--- src/rtl/muldiv_unit_if.sv ---
// Request/response bundle between the execute-stage controller and muldiv_unit.
// The controller is the master; the multiply/divide unit is the slave.
interface muldiv_unit_if #(
   parameter int WIDTH = 32
);
   logic             start;
   logic [2:0]       funct3;
   logic [WIDTH-1:0] a;
   logic [WIDTH-1:0] b;
   logic             busy;
   logic             done;
   logic [WIDTH-1:0] rslt;

   modport master (
      output start, funct3, a, b,
      input  busy, done, rslt
   );

   modport slave (
      input  start, funct3, a, b,
      output busy, done, rslt
   );
endinterface

--- src/rtl/muldiv_unit.sv ---
// Iterative RV32M multiply/divide unit: radix-2 shift-add multiply and
// restoring divide, one bit per clock, with fast path for special divides.
module muldiv_unit #(
   parameter int WIDTH = 32
) (
   input  logic         clk,
   input  logic         reset,
   muldiv_unit_if.slave bus
);
   localparam int CW = $clog2(WIDTH);

   typedef enum logic [1:0] {
      IDLE,
      CALC,
      FINISH
   } state_e;

   state_e             state_q, state_d;
   logic [CW-1:0]      cnt_q, cnt_d;
   logic [2:0]         op_q, op_d;
   logic [WIDTH-1:0]   opnd_q, opnd_d;
   logic [2*WIDTH-1:0] acc_q, acc_d;
   logic               neg_q, neg_d;
   logic               fast_q, fast_d;
   logic [WIDTH-1:0]   rslt_q, rslt_d;

   logic               sgn_a, sgn_b;
   logic [WIDTH-1:0]   abs_a, abs_b;
   logic               b_zero, ovf;
   logic [WIDTH-1:0]   fast_res;
   logic [WIDTH:0]     sum, tmp, diff;
   logic [2*WIDTH-1:0] prod;
   logic [WIDTH-1:0]   dres;
   logic [WIDTH-1:0]   fin;

   // Operand classification at request time
   always_comb begin
      sgn_a  = bus.a[WIDTH-1] & ((bus.funct3 == 3'b001) |
                                 (bus.funct3 == 3'b010) |
                                 (bus.funct3 == 3'b100) |
                                 (bus.funct3 == 3'b110));
      sgn_b  = bus.b[WIDTH-1] & ((bus.funct3 == 3'b001) |
                                 (bus.funct3 == 3'b100) |
                                 (bus.funct3 == 3'b110));
      abs_a  = sgn_a ? -bus.a : bus.a;
      abs_b  = sgn_b ? -bus.b : bus.b;
      b_zero = (bus.b == '0);
      ovf    = !bus.funct3[0] &&
               (bus.a == {1'b1, {(WIDTH-1){1'b0}}}) &&
               (bus.b == '1);
      fast_res = '0;
      if (b_zero)
         fast_res = bus.funct3[1] ? bus.a : '1;
      else if (ovf)
         fast_res = bus.funct3[1] ? '0 : bus.a;
   end

   // One iteration of each datapath
   always_comb begin
      sum  = {1'b0, acc_q[2*WIDTH-1:WIDTH]} +
             (acc_q[0] ? {1'b0, opnd_q} : '0);
      tmp  = {acc_q[2*WIDTH-1:WIDTH], acc_q[WIDTH-1]};
      diff = tmp - {1'b0, opnd_q};
   end

   always_comb begin
      prod = neg_q ? -acc_q : acc_q;
      dres = op_q[1] ? acc_q[2*WIDTH-1:WIDTH] : acc_q[WIDTH-1:0];
      if (neg_q)
         dres = -dres;
      if (fast_q)
         fin = acc_q[WIDTH-1:0];
      else if (op_q[2])
         fin = dres;
      else if (op_q[1:0] == 2'b00)
         fin = prod[WIDTH-1:0];
      else
         fin = prod[2*WIDTH-1:WIDTH];
   end

   always_comb begin
      state_d = state_q;
      cnt_d   = cnt_q;
      op_d    = op_q;
      opnd_d  = opnd_q;
      acc_d   = acc_q;
      neg_d   = neg_q;
      fast_d  = fast_q;
      rslt_d  = rslt_q;
      unique case (state_q)
         IDLE: begin
            if (bus.start) begin
               op_d   = bus.funct3;
               cnt_d  = CW'(WIDTH-1);
               neg_d  = (bus.funct3[2:1] == 2'b11) ? sgn_a : (sgn_a ^ sgn_b);
               fast_d = 1'b0;
               if (bus.funct3[2] && (b_zero || ovf)) begin
                  fast_d  = 1'b1;
                  acc_d   = {{WIDTH{1'b0}}, fast_res};
                  state_d = FINISH;
               end else if (bus.funct3[2]) begin
                  acc_d   = {{WIDTH{1'b0}}, abs_a};
                  opnd_d  = abs_b;
                  state_d = CALC;
               end else begin
                  acc_d   = {{WIDTH{1'b0}}, abs_b};
                  opnd_d  = abs_a;
                  state_d = CALC;
               end
            end
         end
         CALC: begin
            if (op_q[2]) begin
               acc_d = {diff[WIDTH] ? tmp[WIDTH-1:0] : diff[WIDTH-1:0],
                        acc_q[WIDTH-2:0], ~diff[WIDTH]};
            end else begin
               acc_d = {sum, acc_q[WIDTH-1:1]};
            end
            cnt_d = cnt_q - 1'b1;
            if (cnt_q == '0)
               state_d = FINISH;
         end
         FINISH: begin
            rslt_d  = fin;
            state_d = IDLE;
         end
         default: state_d = IDLE;
      endcase
   end

   always_ff @(posedge clk) begin
      if (reset) begin
         state_q <= IDLE;
         cnt_q   <= '0;
         op_q    <= '0;
         opnd_q  <= '0;
         acc_q   <= '0;
         neg_q   <= 1'b0;
         fast_q  <= 1'b0;
         rslt_q  <= '0;
      end else begin
         state_q <= state_d;
         cnt_q   <= cnt_d;
         op_q    <= op_d;
         opnd_q  <= opnd_d;
         acc_q   <= acc_d;
         neg_q   <= neg_d;
         fast_q  <= fast_d;
         rslt_q  <= rslt_d;
      end
   end

   // Result is visible in the done cycle itself, then held in rslt_q
   assign bus.busy = (state_q != IDLE);
   assign bus.done = (state_q == FINISH);
   assign bus.rslt = (state_q == FINISH) ? fin : rslt_q;
endmodule

--- src/flat_wrapper.sv ---
// flat-port wrapper written by rule: the top's interface ports become plain ports
module muldiv_unit_flat 
#(
   parameter int WIDTH = 32
)
  (clk, reset, bus_start, bus_funct3, bus_a, bus_b, bus_busy, bus_done, bus_rslt);
  muldiv_unit_if #(.WIDTH(WIDTH)) bus_i ();
  input  logic clk;
  input  logic reset;
  input wire logic [$bits(bus_i.start)-1:0] bus_start;
  input wire logic [$bits(bus_i.funct3)-1:0] bus_funct3;
  input wire logic [$bits(bus_i.a)-1:0] bus_a;
  input wire logic [$bits(bus_i.b)-1:0] bus_b;
  output wire logic [$bits(bus_i.busy)-1:0] bus_busy;
  output wire logic [$bits(bus_i.done)-1:0] bus_done;
  output wire logic [$bits(bus_i.rslt)-1:0] bus_rslt;
  assign bus_i.start = bus_start;
  assign bus_i.funct3 = bus_funct3;
  assign bus_i.a = bus_a;
  assign bus_i.b = bus_b;
  assign bus_busy = bus_i.busy;
  assign bus_done = bus_i.done;
  assign bus_rslt = bus_i.rslt;
  muldiv_unit #(.WIDTH(WIDTH)) u_core (.clk(clk), .reset(reset), .bus(bus_i));
endmodule
--- config.mk ---
export PLATFORM = ihp-sg13g2
export DESIGN_NAME = muldiv_unit_flat
export DESIGN_NICKNAME = d
export VERILOG_FILES = /design/src/rtl/muldiv_unit_if.sv /design/src/rtl/muldiv_unit.sv /design/src/flat_wrapper.sv
export SDC_FILE = /design/constraint.sdc
export NUM_CORES = 1
export LEC_CHECK = 0
export BUFFER_PORTS_ARGS = -buffer_cell sg13g2_buf_2
export CELL_PAD_IN_SITES_DETAIL_PLACEMENT = 1
export CELL_PAD_IN_SITES_GLOBAL_PLACEMENT = 1
export CORE_MARGIN = 18
export CORE_UTILIZATION = 38
export CTS_CLUSTER_DIAMETER = 200
export DETAILED_ROUTE_END_ITERATION = 16
export PLACE_DENSITY = 0.7
export SLEW_MARGIN = 20
export SYNTH_ARGS = -nofsm -noshare
export SYNTH_HDL_FRONTEND = slang
export SYNTH_SLANG_ARGS = --single-unit
export TNS_END_PERCENT = 30
--- constraint.sdc ---
create_clock -name clk -period 7.7 [get_ports clk]
set_input_delay 0.385 -clock clk [delete_from_list [all_inputs] [get_ports clk]]
set_output_delay 0.385 -clock clk [all_outputs]
set_load 0.01 [all_outputs]
* After elaboration in Yosys (flattened, before gate mapping)
Index checks and enable logic that the tools add are counted.
Word-level totals: register bits after elaboration 140, bits of input ports 70, word-level logic and storage cells 80, output and inout bits 34
Cells by class: reductions and logical operators 15, eq/ne operators 11, $add $sub $neg 7, bitwise operators 10, multiplexer cells 29
Operator list (count):
- $mux W32 | 16
- $mux W64 | 4
- $pmux W64 S2 | 1
- $neg A32 Y32 | 3
- $eq A32 B32 Y1 const B | 2
- $neg A64 Y64 | 1
- $add A32 B33 Y33 | 1
- $sub A33 B32 Y33 | 1
- $logic_not A32 Y1 | 1
- $pmux W5 S2 | 1
- $eq A3 B3 Y1 const B | 2
- $mux W2 | 3
- $reduce_and A2 Y1 | 3
- $logic_not A5 Y1 | 1
- $mux W5 | 1
- $or A1 B1 Y1 | 5
- $sub A5 B1 Y5 const B | 1
- $eq A2 B2 Y1 const B | 2
- $logic_not A2 Y1 | 2
- $pmux W2 S2 | 1
- $reduce_bool A2 Y1 | 2
- $eq A3 B1 Y1 const B | 1
- $eq A3 B2 Y1 const B | 1
- $logic_and A1 B1 Y1 | 3
- 10 further kinds | 13

* Longest topological paths before layout
Gate-level depths: netlist (run 1).
word-level depth 10, depth in mapped cells 24, depth with buffers taken out 16

* Least setup slack after synthesis (run 1)
OpenSTA, ideal clock, no wires.
kind input to register, from input port bus_b[0], to register u_core.opnd_q[21], arrival time 2831 ps, path buffers 8, stages on the path 23, setup slack 4752 ps, setup time 117 ps, data required time 7583 ps, cells stage by stage buf_8 or4_1 buf_4 nor4_2 nand4_1 buf_4 or4_1 nor4_2 and4_1 nand2b_2 nor2_2 nand3_1 buf_4 nor4_2 buf_8 a21oi_2 buf_8 o21ai_1 buf_8 buf_16 nand2_2 o21ai_1 and2_1
On the way: longest elaborated chain between the ends 6, elaborated cells on any way between the ends 10, classes of those cells add/sub (1); eq/ne (1); mux (2); bitwise (1); reduce/logical (5)
Ends and longest elaborated chain:
- start, declared | RTL line flat_wrapper.sv:13 | input wire logic [$bits(bus_i.b)-1:0] bus_b;
- branches (longest 6 deep; another with $neg A32 Y32)
- end signal, assigned | RTL line muldiv_unit.sv:145 | opnd_q <= opnd_d;
- end, declared | RTL line muldiv_unit.sv:21 | logic [WIDTH-1:0] opnd_q, opnd_d;
Parallel ways; which one is timed is not known. A chain may end at the register's enable or synchronous reset.

* Worst setup path after layout (run 1)
from register u_core.acc_q[1], to output port bus_rslt[31]
On the way: longest elaborated chain between the ends 6, elaborated cells on any way between the ends 9, classes of those cells add/sub (2); mux (7)
Ends and longest elaborated chain:
- start, declared | RTL line muldiv_unit.sv:22 | logic [2*WIDTH-1:0] acc_q, acc_d;
- start signal, assigned | RTL line muldiv_unit.sv:137 | acc_q <= '0;
- start signal, assigned | RTL line muldiv_unit.sv:146 | acc_q <= acc_d;
- $neg A64 Y64 / $mux W32 (equally long branches) | RTL line muldiv_unit.sv:67, muldiv_unit.sv:68
- $mux W64 / $neg A32 Y32 (equally long branches) | RTL line muldiv_unit.sv:67, muldiv_unit.sv:70
- $mux W32 (on tied branches) | RTL line muldiv_unit.sv:75, muldiv_unit.sv:69
- $mux W32 (*) | RTL line muldiv_unit.sv:73 | else if (op_q[2])
- $mux W32 (*) | RTL line muldiv_unit.sv:71 | if (fast_q)
- $mux W32 (*) | RTL line muldiv_unit.sv:156 | assign bus.rslt = (state_q == FINISH) ? fin : rslt_q;
- end, declared | RTL line flat_wrapper.sv:16 | output wire logic [$bits(bus_i.rslt)-1:0] bus_rslt;
Mark *: on every way between the ends. The rest lies on a longest branch, timed or not.

==> metrics.md, run 1 <==
| Metric | Value |
|---|---|
| Cell count after synthesis | `2662` |
| Skew-Pair Late Insertion Delay | `300 ps` |
| Most frequent cell after synthesis | `sg13g2_o21ai_1` |
| Largest net degree at the start of global routing | `17` |
| Count of hold-fix buffers inserted at cts | `0` |
| H-tree depth | `5` |
| Kind of critical path | `reg2out` |
| Average vias per placed instance | `6.80` |
| Post-synthesis instance area | `0.0314 sq mm` |
| Wl on Metal2 | `49500 microns` |
| Area share of the largest cell type after synthesis | `0.219` |
| Via count of the first global-routing pass | `~20000` |
| Hold Fails Final Rpt | `0` |
| Average footprint of a synthesized cell | `approximately 12 sq um` |
| WL final | `slightly below 100000 microns` |
| Global-route congestion overflow total | `0` |
| Number of nets in the layout | `2932` |
| Clock sink total | `140` |
| Global-route usage over all layers | `0.121` |
| Final number of setup-violating endpoints | `0` |
| Synth Warn # | `1` |
| Final weighted congestion in routability-driven placement | `about 0.56` |
| Share of post-route cells with drive strength above 1 | `0.0672` |
| Setup repair after global routing missed its margin | `false` |
| Leakage power figure | `approximately 2800 nW` |
| End-of-flow core utilization | `0.422` |
| Number of antenna violations at the first check in global routing | `0` |
| Synth area leaders | `sg13g2_dfrbpq_1, sg13g2_o21ai_1, sg13g2_xnor2_1, sg13g2_nand2_1, sg13g2_buf_1` |
| Ratio of final minimum period to clock period | `0.530` |
| Pre-antenna DRT Iters | `5` |
| Violations in the final reports | `fanout limit` |
| CTS tree | `done` |
| Synth Flop Type | `sg13g2_dfrbpq_1` |
| Data required time of the worst path | `roughly 7300 ps` |
| Final slew viol count | `0` |
| Initial cell density of the core | `0.386` |
| Deepest clock path buffer count | `3` |
| Std-Cell Rows | `75` |
| Violation count after the first detailed-routing iteration | `1536` |
| Count of antenna-violating nets left after detailed routing | `0` |
| Max-Slew Margin vs Limit | `0.697` |
| Final-layout setup total negative slack | `0 ps` |
| P&R area growth vs syn | `9.43%` |
| Pins over their fanout limit | `1` |
| Kind of start point of the critical path | `flop` |
| Result of the run | `finished with violations` |
| Wire length of the first global-routing pass | `145000 microns` |
| Full die area | `0.105 sq mm` |
| Count of inserted tapcells | `0` |
| Root Buffer Master | `sg13g2_buf_16` |
| Largest fanout of any net on the critical path | `8` |
| Detailed placement HPWL | `~80000 microns` |
| Vertical die dimension | `323 microns` |
| Total power per unit cell area | `102 mW/mm^2` |
| Flops & latches, synth | `140` |
| Die Wd | `323 microns` |
| Antenna Cells | `0` |
| Number of buffers added for setup after CTS | `0` |
| Worst Path Arrival | `around 3700 ps` |
| Design Power | `0.00351 W` |
| Slew of the pin with the lowest slew margin | `760 ps` |
| WL per Instance | `34.2 microns` |
| Fin Clk Skew | `12.8 ps` |
| Core area | `between 0.08 and 0.09 sq mm` |
| Number of I/O pins | `104` |
| IR drop worst, VDD | `2480 uV` |
| Top cell type by total area after synthesis | `sg13g2_dfrbpq_1` |
| Metal3 layer wire length in the routed design | `42300 microns` |
| Crit end category | `output port` |
| Achievable Freq | `around 240 MHz` |
| Routed length on Metal4 | `5890 microns` |
| Count of cell types in the netlist | `39` |
| Clock-pin slew on the worst setup and hold paths | `20 ps` |
| Path class of the lowest-slack min-delay path | `reg2reg` |
| Part of the Yosys area used for sequential elements | `0.219` |
| DR vias | `between 15000 and 20000` |
| Max-cap violations | `0` |
| Input/output buffers | `103` |
| Total clock buffers created by CTS | `49` |
| Commonest cells in the synthesized netlist | `sg13g2_o21ai_1, sg13g2_nand2_1, sg13g2_buf_1, sg13g2_nor2_1, sg13g2_a21oi_1` |
| Final critical-path required period | `4080 ps` |
| Post-CTS sizing | `0` |
| Remaining routing DRC violations | `0` |
[routing by layer]
| metal | global-route usage | share of wire |
|---|---|---|
| Metal5 | 0.00128 | 0.0044 |
| Metal4 | 0.00687 | 0.060 |
| Metal3 | 0.187 | 0.43 |
| Metal2 | 0.299 | 0.50 |
[area by class of cell]
type	instances	area, sq um
repair buffers	367	2850
flip-flops and latches	140	6860
clock buffers	49	2220
fillers	6212	47000
clock inverters	12	65.3
tie cells	140	1020
inverters	89	488
multi-input cells	2075	20800
[per-stage QoR]
step | hold WS, ps | instance area (sq um) | std cells | setup slack, ps
6_report | 299 | 34300 | 2872 | 3620
3_5_place_dp | 290 | 32100 | 2811 | 3590
5_1_grt | 344 | 34300 | 2872 | 3320
4_1_cts | 296 | 34300 | 2872 | 3630
3_3_place_gp | 287 | 32100 | 2811 | 3750
2_1_floorplan | 295 | 32400 | 2801 | 4750
[final timing paths]
kind / from / end / slack, ps / cells past startpoint
max: u_core.acc_q[1]$_SDFFE_PP0P_ / bus_rslt[31] / 3620 / 16
min: u_core.opnd_q[19]$_SDFFE_PP0P_ / u_core.opnd_q[19]$_SDFFE_PP0P_ / 300 / 2
max reg2reg: u_core.acc_q[0]$_SDFFE_PP0P_ / u_core.acc_q[61]$_SDFFE_PP0P_ / 3960 / 17
min reg2reg: u_core.opnd_q[19]$_SDFFE_PP0P_ / u_core.opnd_q[19]$_SDFFE_PP0P_ / 300 / 2
[placed cells by master, fill, tap and decap left out, types with 49 or more instances in the layout]
cell type,synthesis,routed
sg13g2_o21ai_1,303,303
sg13g2_nor3_1,85,85
sg13g2_a22oi_1,68,68
sg13g2_buf_16,1,49
sg13g2_nor2_1,271,271
sg13g2_tiehi,1,140
sg13g2_a221oi_1,65,65
sg13g2_xor2_1,61,61
sg13g2_a21oi_1,186,186
sg13g2_and2_1,60,60
sg13g2_dfrbpq_1,140,140
sg13g2_nand3_1,112,112
sg13g2_nand2b_1,54,54
sg13g2_buf_2,39,103
sg13g2_inv_1,87,99
sg13g2_xnor2_1,169,169
sg13g2_nand2_1,292,292
sg13g2_buf_1,271,264
[critical path, cell delays in order, from the launching register on]
cell,delay [ps]
sg13g2_dfrbpq_1,280
sg13g2_or3_1,260
sg13g2_or4_1,340
sg13g2_nor4_2,380
sg13g2_nand4_1,600
sg13g2_nor4_2,380
sg13g2_nand3_1,210
sg13g2_nor3_1,120
sg13g2_nor2_1,60
sg13g2_xnor2_1,100
sg13g2_nor2_1,70
sg13g2_a21oi_1,40
sg13g2_nor2_1,70
sg13g2_a21oi_1,40
sg13g2_o21ai_1,180
sg13g2_mux2_1,160
sg13g2_buf_2,110
[power breakdown]
group	internal (W)	total (W)	switching, W
clock	0.000925	0.00127	0.000344
combinational	0.000370	0.00105	0.000677
sequential	0.00109	0.00119	0.000101
[state kept, by name (all words and copies together) (netlist names)]
register / count
u_core.rslt_q: 32
u_core.state_q: 2
u_core.fast_q: 1
u_core.cnt_q: 5
u_core.acc_q: 64
u_core.op_q: 3
u_core.opnd_q: 32
u_core.neg_q: 1
[cells by family after synthesis]
family,share of synthesized area
and+or+nand+nor,0.315
AOI/OAI and AO/OA,0.215
buffers and inverters,0.117
xor gates and xnor gates,0.106
DFF,0.219
muxes,0.0278
other,0.000231
Power figures use the tool's default switching activity.
==> inputs of run 2 (changes only) <==
clock period = 4 ns   (was 7.7 ns; I/O delays follow)
==> metrics.md, run 2 (synthesis gave the netlist of run 1 again) <==
| Metric | Value |
|---|---|
| Worst Path Arrival | `3530 ps` |
| Number of buffers added for setup after CTS | `0` |
| Wl on Metal2 | `49900 microns` |
| Die Wd | `323 microns` |
| Std-Cell Rows | `75` |
| Crit end category | `output port` |
| H-tree depth | `5` |
| Data required time of the worst path | `3800 ps` |
| Full die area | `0.105 sq mm` |
| Global-route congestion overflow total | `0` |
| Ratio of final minimum period to clock period | `0.932` |
| Fin Clk Skew | `approximately 12 ps` |
| Hold Fails Final Rpt | `0` |
| Result of the run | `finished with violations` |
| Deepest clock path buffer count | `3` |
| CTS tree | `done` |
| Number of nets in the layout | `2957` |
| Critical hold path startpoint | `bus_funct3[0]` |
| Initial cell density of the core | `0.386` |
| Largest net degree at the start of global routing | `17` |
| Most common library cell in the layout ignoring fill and taps | `sg13g2_o21ai_1` |
| Count of hold-fix buffers inserted at cts | `0` |
| Placed standard-cell area | `0.0322 sq mm` |
| Core area | `0.0814 sq mm` |
| Pins over their fanout limit | `1` |
| Max-Slew Margin vs Limit | `0.712` |
| Setup repair after global routing missed its margin | `false` |
| P&R area growth vs syn | `10.0%` |
| Reg2reg end | `u_core.acc_q[52]$_SDFFE_PP0P_` |
| IR drop worst, VDD | `12900 uV` |
| Vertical die dimension | `323 microns` |
| Crit Reg-Reg Startpoint | `u_core.acc_q[37]$_SDFFE_PP0P_` |
| Final number of setup-violating endpoints | `0` |
| Number of antenna violations at the first check in global routing | `0` |
| DR vias | `19600` |
| Total clock buffers created by CTS | `49` |
| Metal3 layer wire length in the routed design | `42100 microns` |
| Clock sink total | `140` |
| Register-to-register setup slack | `450 ps` |
| Final slew viol count | `0` |
| WL final | `99000 microns` |
| Via count of the first global-routing pass | `just under 20000` |
| Leading registers by flop count | `u_core.acc_q (64), u_core.opnd_q (32), u_core.rslt_q (32)` |
| Input/output buffers | `103` |
| Share of post-route cells with drive strength above 1 | `0.0670` |
| Number of I/O pins | `104` |
| Average vias per placed instance | `6.78` |
| Leakage power figure | `2790 nW` |
| Kind of start point of the critical path | `flop` |
| Largest fanout of any net on the critical path | `8` |
| Skew-Pair Late Insertion Delay | `roughly 300 ps` |
| Wire length of the first global-routing pass | `147000 microns` |
| Path class of the lowest-slack min-delay path | `in2reg` |
| Achievable Freq | `268 MHz` |
| Root Buffer Master | `sg13g2_buf_16` |
| Global-route usage over all layers | `0.122` |
| Total power per unit cell area | `197 mW/mm^2` |
| Violations in the final reports | `fanout limit` |
| End point of the worst hold path | `u_core.op_q[0]$_SDFFE_PP0P_` |
| Kind of critical path | `reg2out` |
| Cells on Worst Hold Path | `3` |
| Max-cap violations | `0` |
| Reg with most FFs | `u_core.acc_q` |
| Pre-antenna DRT Iters | `5` |
| Detailed placement HPWL | `81900 microns` |
| Remaining routing DRC violations | `0` |
| Violation count after the first detailed-routing iteration | `between 1000 and 1500` |
| Clock-pin slew on the worst setup and hold paths | `roughly 20 ps` |
| Antenna Cells | `0` |
| Design area | `0.0345 sq mm` |
| Leading cell types in the layout, fill and taps excluded | `sg13g2_o21ai_1, sg13g2_nand2_1, sg13g2_buf_1` |
| Slew of the pin with the lowest slew margin | `slightly above 700 ps` |
| Count of inserted tapcells | `0` |
| Final-layout setup total negative slack | `0 ps` |
| Routed length on Metal4 | `6740 microns` |
| Number of flip-flops under the largest register name | `64` |
| Final weighted congestion in routability-driven placement | `0.565` |
| Post-CTS sizing | `0` |
| FF-to-FF path depth | `18` |
| Count of antenna-violating nets left after detailed routing | `0` |
| Final critical-path required period | `3730 ps` |
| WL per Instance | `34.2 microns` |
==> run 2: changes by cell type in the layout (fill, tap and decap cells not counted) <==
cell,before,now
sg13g2_buf_1,264,288
sg13g2_buf_2,103,104
==> run 2: per-stage QoR <==
stage	instances	total power (W)	setup WS [ps]	hold slack (ps)	utilization
3_3_place_gp	2836	0.00424	646	307	0.396
4_1_cts	2897	0.00677	290	96.7	0.424
6_report	2897	0.00679	272	159	0.424
5_1_grt	2897	0.00710	5.92	122	0.424
2_1_floorplan	2801	0.00373	1240	295	-
3_5_place_dp	2836	0.00431	453	324	0.396
==> run 2: cell type report <==
| type | count | area, sq um |
|---|---|---|
| clock buffers | 49 | 2220 |
| tie cells | 140 | 1020 |
| fillers | 6195 | 46900 |
| flip-flops and latches | 140 | 6860 |
| repair buffers | 392 | 3030 |
| inverters | 89 | 488 |
| multi-input cells | 2075 | 20800 |
| clock inverters | 12 | 65.3 |
==> run 2: power breakdown <==
group	switching, W	internal [W]
Clock	0.000664	0.00178
Combinational	0.00135	0.000722
Sequential	0.000171	0.00210
Total	0.00218	0.00461
==> run 2: worst max-delay path by stage <==
stage	startpoint	to	slack (ps)	cells past startpoint
floorplan	bus_b[0]	u_core.opnd_q[21]$_SDFFE_PP0P_	1240	23
global placement	bus_b[1]	u_core.opnd_q[17]$_SDFFE_PP0P_	650	18
detailed placement	u_core.acc_q[37]$_SDFFE_PP0P_	u_core.acc_q[52]$_SDFFE_PP0P_	450	18
CTS	u_core.op_q[1]$_SDFFE_PP0P_	bus_rslt[31]	290	17
global route	u_core.acc_q[33]$_SDFFE_PP0P_	bus_rslt[30]	6	16
finish	u_core.acc_q[40]$_SDFFE_PP0P_	bus_rslt[30]	270	15
==> run 2: layer usage <==
metal,vias up,share of wire,GRT usage
Metal4,17,0.068,0.0102
Metal3,839,0.43,0.186
Metal5,-,0.0023,0.000790
Metal1,9441,-,-
Metal2,9343,0.50,0.304
==> run 2: worst max-delay path, stage by stage, from the launching register on <==
cell             delay [ps]
sg13g2_dfrbpq_1         280
sg13g2_nor4_1           370
sg13g2_nand2_1          200
sg13g2_o21ai_1          140
sg13g2_nand3_1          230
sg13g2_or4_1            300
sg13g2_or4_1            260
sg13g2_nor3_1           250
sg13g2_o21ai_1          190
sg13g2_or2_1            180
sg13g2_nor2_1            70
sg13g2_nor2_1            50
sg13g2_xor2_1           110
sg13g2_a221oi_1         370
sg13g2_nor2_1           110
sg13g2_buf_2            110
==> inputs of run 3 (changes only) <==
BUFFER_PORTS_ARGS = -buffer_cell sg13g2_buf_4   (was -buffer_cell sg13g2_buf_2)
CORE_UTILIZATION = 41   (was 38)
PLACE_DENSITY = 0.75   (was 0.7)
==> metrics.md, run 3 (synthesis gave the netlist of run 1 again) <==
| Metric | Value |
|---|---|
| Result of the run | `finished with violations` |
| Violations in the final reports | `fanout limit` |
| CP startpoint | `u_core.acc_q[38]$_SDFFE_PP0P_` |
| DR vias | `19600` |
| Root Buffer Master | `sg13g2_buf_8` |
| Data required time of the worst path | `3800 ps` |
| Crit end category | `output port` |
| Post-CTS sizing | `0` |
| Average vias per placed instance | `6.76` |
| Max-Slew Margin vs Limit | `0.739` |
| Critical hold path startpoint | `reset` |
| Fin Clk Skew | `15.6 ps` |
| Number of fillers in the final layout | `5671` |
| Crit Reg-Reg Startpoint | `u_core.opnd_q[0]$_SDFFE_PP0P_` |
| Largest net degree at the start of global routing | `17` |
| IR drop worst, VDD | `6400 uV` |
| Wire length of the first global-routing pass | `144000 microns` |
| Most common library cell in the layout ignoring fill and taps | `sg13g2_o21ai_1` |
| Pins over their fanout limit | `1` |
| P&R area growth vs syn | `9.83%` |
| Ratio of final minimum period to clock period | `0.928` |
| Std-Cell Rows | `72` |
| Number of I/O pins | `between 100 and 150` |
| Vertical die dimension | `313 microns` |
| Metal4 Usage GRT | `0.00860` |
| Leading cell types in the layout, fill and taps excluded | `sg13g2_o21ai_1, sg13g2_nand2_1, sg13g2_buf_1` |
| Leading registers by flop count | `u_core.acc_q (64), u_core.opnd_q (32), u_core.rslt_q (32)` |
| Design Power | `around 0.006 W` |
| Total clock buffers created by CTS | `49` |
| Full die area | `around 0.098 sq mm` |
| Initial cell density of the core | `0.418` |
| Count of inserted tapcells | `0` |
| H-tree depth | `5` |
| Final number of setup-violating endpoints | `0` |
| Max-cap violations | `0` |
| Pre-antenna DRT Iters | `5` |
| WL final | `96800 microns` |
| Leakage power figure | `2400 nW` |
| Core area | `0.0751 sq mm` |
| Global Route Metal2 Usage | `0.322` |
| Skew-Pair Late Insertion Delay | `390 ps` |
| Worst Path Arrival | `roughly 3500 ps` |
| Number of flip-flops under the largest register name | `64` |
| Input/output buffers | `103` |
| Via count of the first global-routing pass | `19200` |
| Count of antenna-violating nets left after detailed routing | `0` |
| Final critical-path required period | `about 3700 ps` |
| Violation count after the first detailed-routing iteration | `1529` |
| Path class of the lowest-slack min-delay path | `in2reg` |
| Minimum hold slack | `79.9 ps` |
| Kind of start point of the critical path | `flop` |
| Slew of the pin with the lowest slew margin | `656 ps` |
| Metal3 demand-to-capacity share in global routing | `0.193` |
| Final slew viol count | `0` |
| Global-route congestion overflow total | `0` |
| Reg with most FFs | `u_core.acc_q` |
| Number of nets in the layout | `between 2000 and 3000` |
| Share of post-route cells with drive strength above 1 | `0.0689` |
| Die Wd | `between 300 and 400 microns` |
| Antenna Cells | `0` |
| Detailed placement HPWL | `between 80000 and 90000 microns` |
| Global-route usage over all layers | `0.127` |
| Hold Fails Final Rpt | `0` |
| Register-to-register setup slack | `~490 ps` |
| CTS tree | `done` |
| Remaining routing DRC violations | `0` |
| Achievable Freq | `269 MHz` |
| Kind of critical path | `reg2out` |
| WL per Instance | `33.3 microns` |
| Number of antenna violations at the first check in global routing | `0` |
| Total power per unit cell area | `179 mW/mm^2` |
| Clock-pin slew on the worst setup and hold paths | `30 ps` |
| Deepest clock path buffer count | `3` |
| Final weighted congestion in routability-driven placement | `0.558` |
| Clock sink total | `140` |
| Most heavily used metal layer in global routing | `Metal2` |
| Largest fanout of any net on the critical path | `8` |
==> run 3: cell type report <==
class	instances	area [sq um]	area share
multi-input combinational	2075	20800	0.605
timing repair buffer	397	3690	0.107
clock inverter	12	65.3	0.00190
tie	140	1020	0.0295
inverter	89	488	0.0142
clock buffer	49	1500	0.0436
sequential	140	6860	0.199
==> run 3: final timing paths <==
path / to / depth (start not counted)
setup / recovery: bus_rslt[31] / 18
hold / removal: u_core.rslt_q[11]$_SDFF_PP0_ / 3
setup reg to reg: u_core.acc_q[34]$_SDFFE_PP0P_ / 18
hold reg to reg: u_core.op_q[1]$_SDFFE_PP0P_ / 2
==> run 3: where the power goes <==
group | total [W] | switching [W] | internal, W
combinational | 0.00213 | 0.00136 | 0.000769
sequential | 0.00226 | 0.000159 | 0.00210
clock | 0.00178 | 0.000578 | 0.00120
==> run 3: critical path, cell delays in order, from the launching register on <==
cell             delay (ps)
sg13g2_dfrbpq_1         240
sg13g2_buf_1            180
sg13g2_buf_1            140
sg13g2_mux2_1           160
sg13g2_or3_1            180
sg13g2_nor4_2           210
sg13g2_nand3_1          250
sg13g2_or4_1            290
sg13g2_or4_1            250
sg13g2_nor3_1           200
sg13g2_o21ai_1          140
sg13g2_or2_1            160
sg13g2_nor3_1           120
sg13g2_nor2_1            60
sg13g2_xnor2_1           80
sg13g2_a21oi_1           80
sg13g2_o21ai_1          150
sg13g2_mux2_1           160
sg13g2_buf_4            110
==> run 3: what timing repair did <==
action	in CTS	in global routing
hold endpoints to repair	1	0
setup buffers	0	3
endpoints found under the setup margin	0	1
hold buffers	1	0
==> run 3: metrics by stage <==
step                area (sq um)  utilization  setup slack, ps  setup TNS [ps]  instances
floorplan                  32400            -             1240               0       2801
global placement           32900        0.437              712               0       2837
detailed placement         32900        0.437              541               0       2837
CTS                        34400        0.459              259               0       2899
global route               34500        0.459            -6.34           -6.34       2902
finish                     34500        0.459              289               0       2902
==> run 3: per-layer routing <==
layer	vias up	routed length [microns]
Metal1	9462	-
Metal2	9337	49300
Metal3	791	41100
Metal4	20	6130
Metal5	-	245
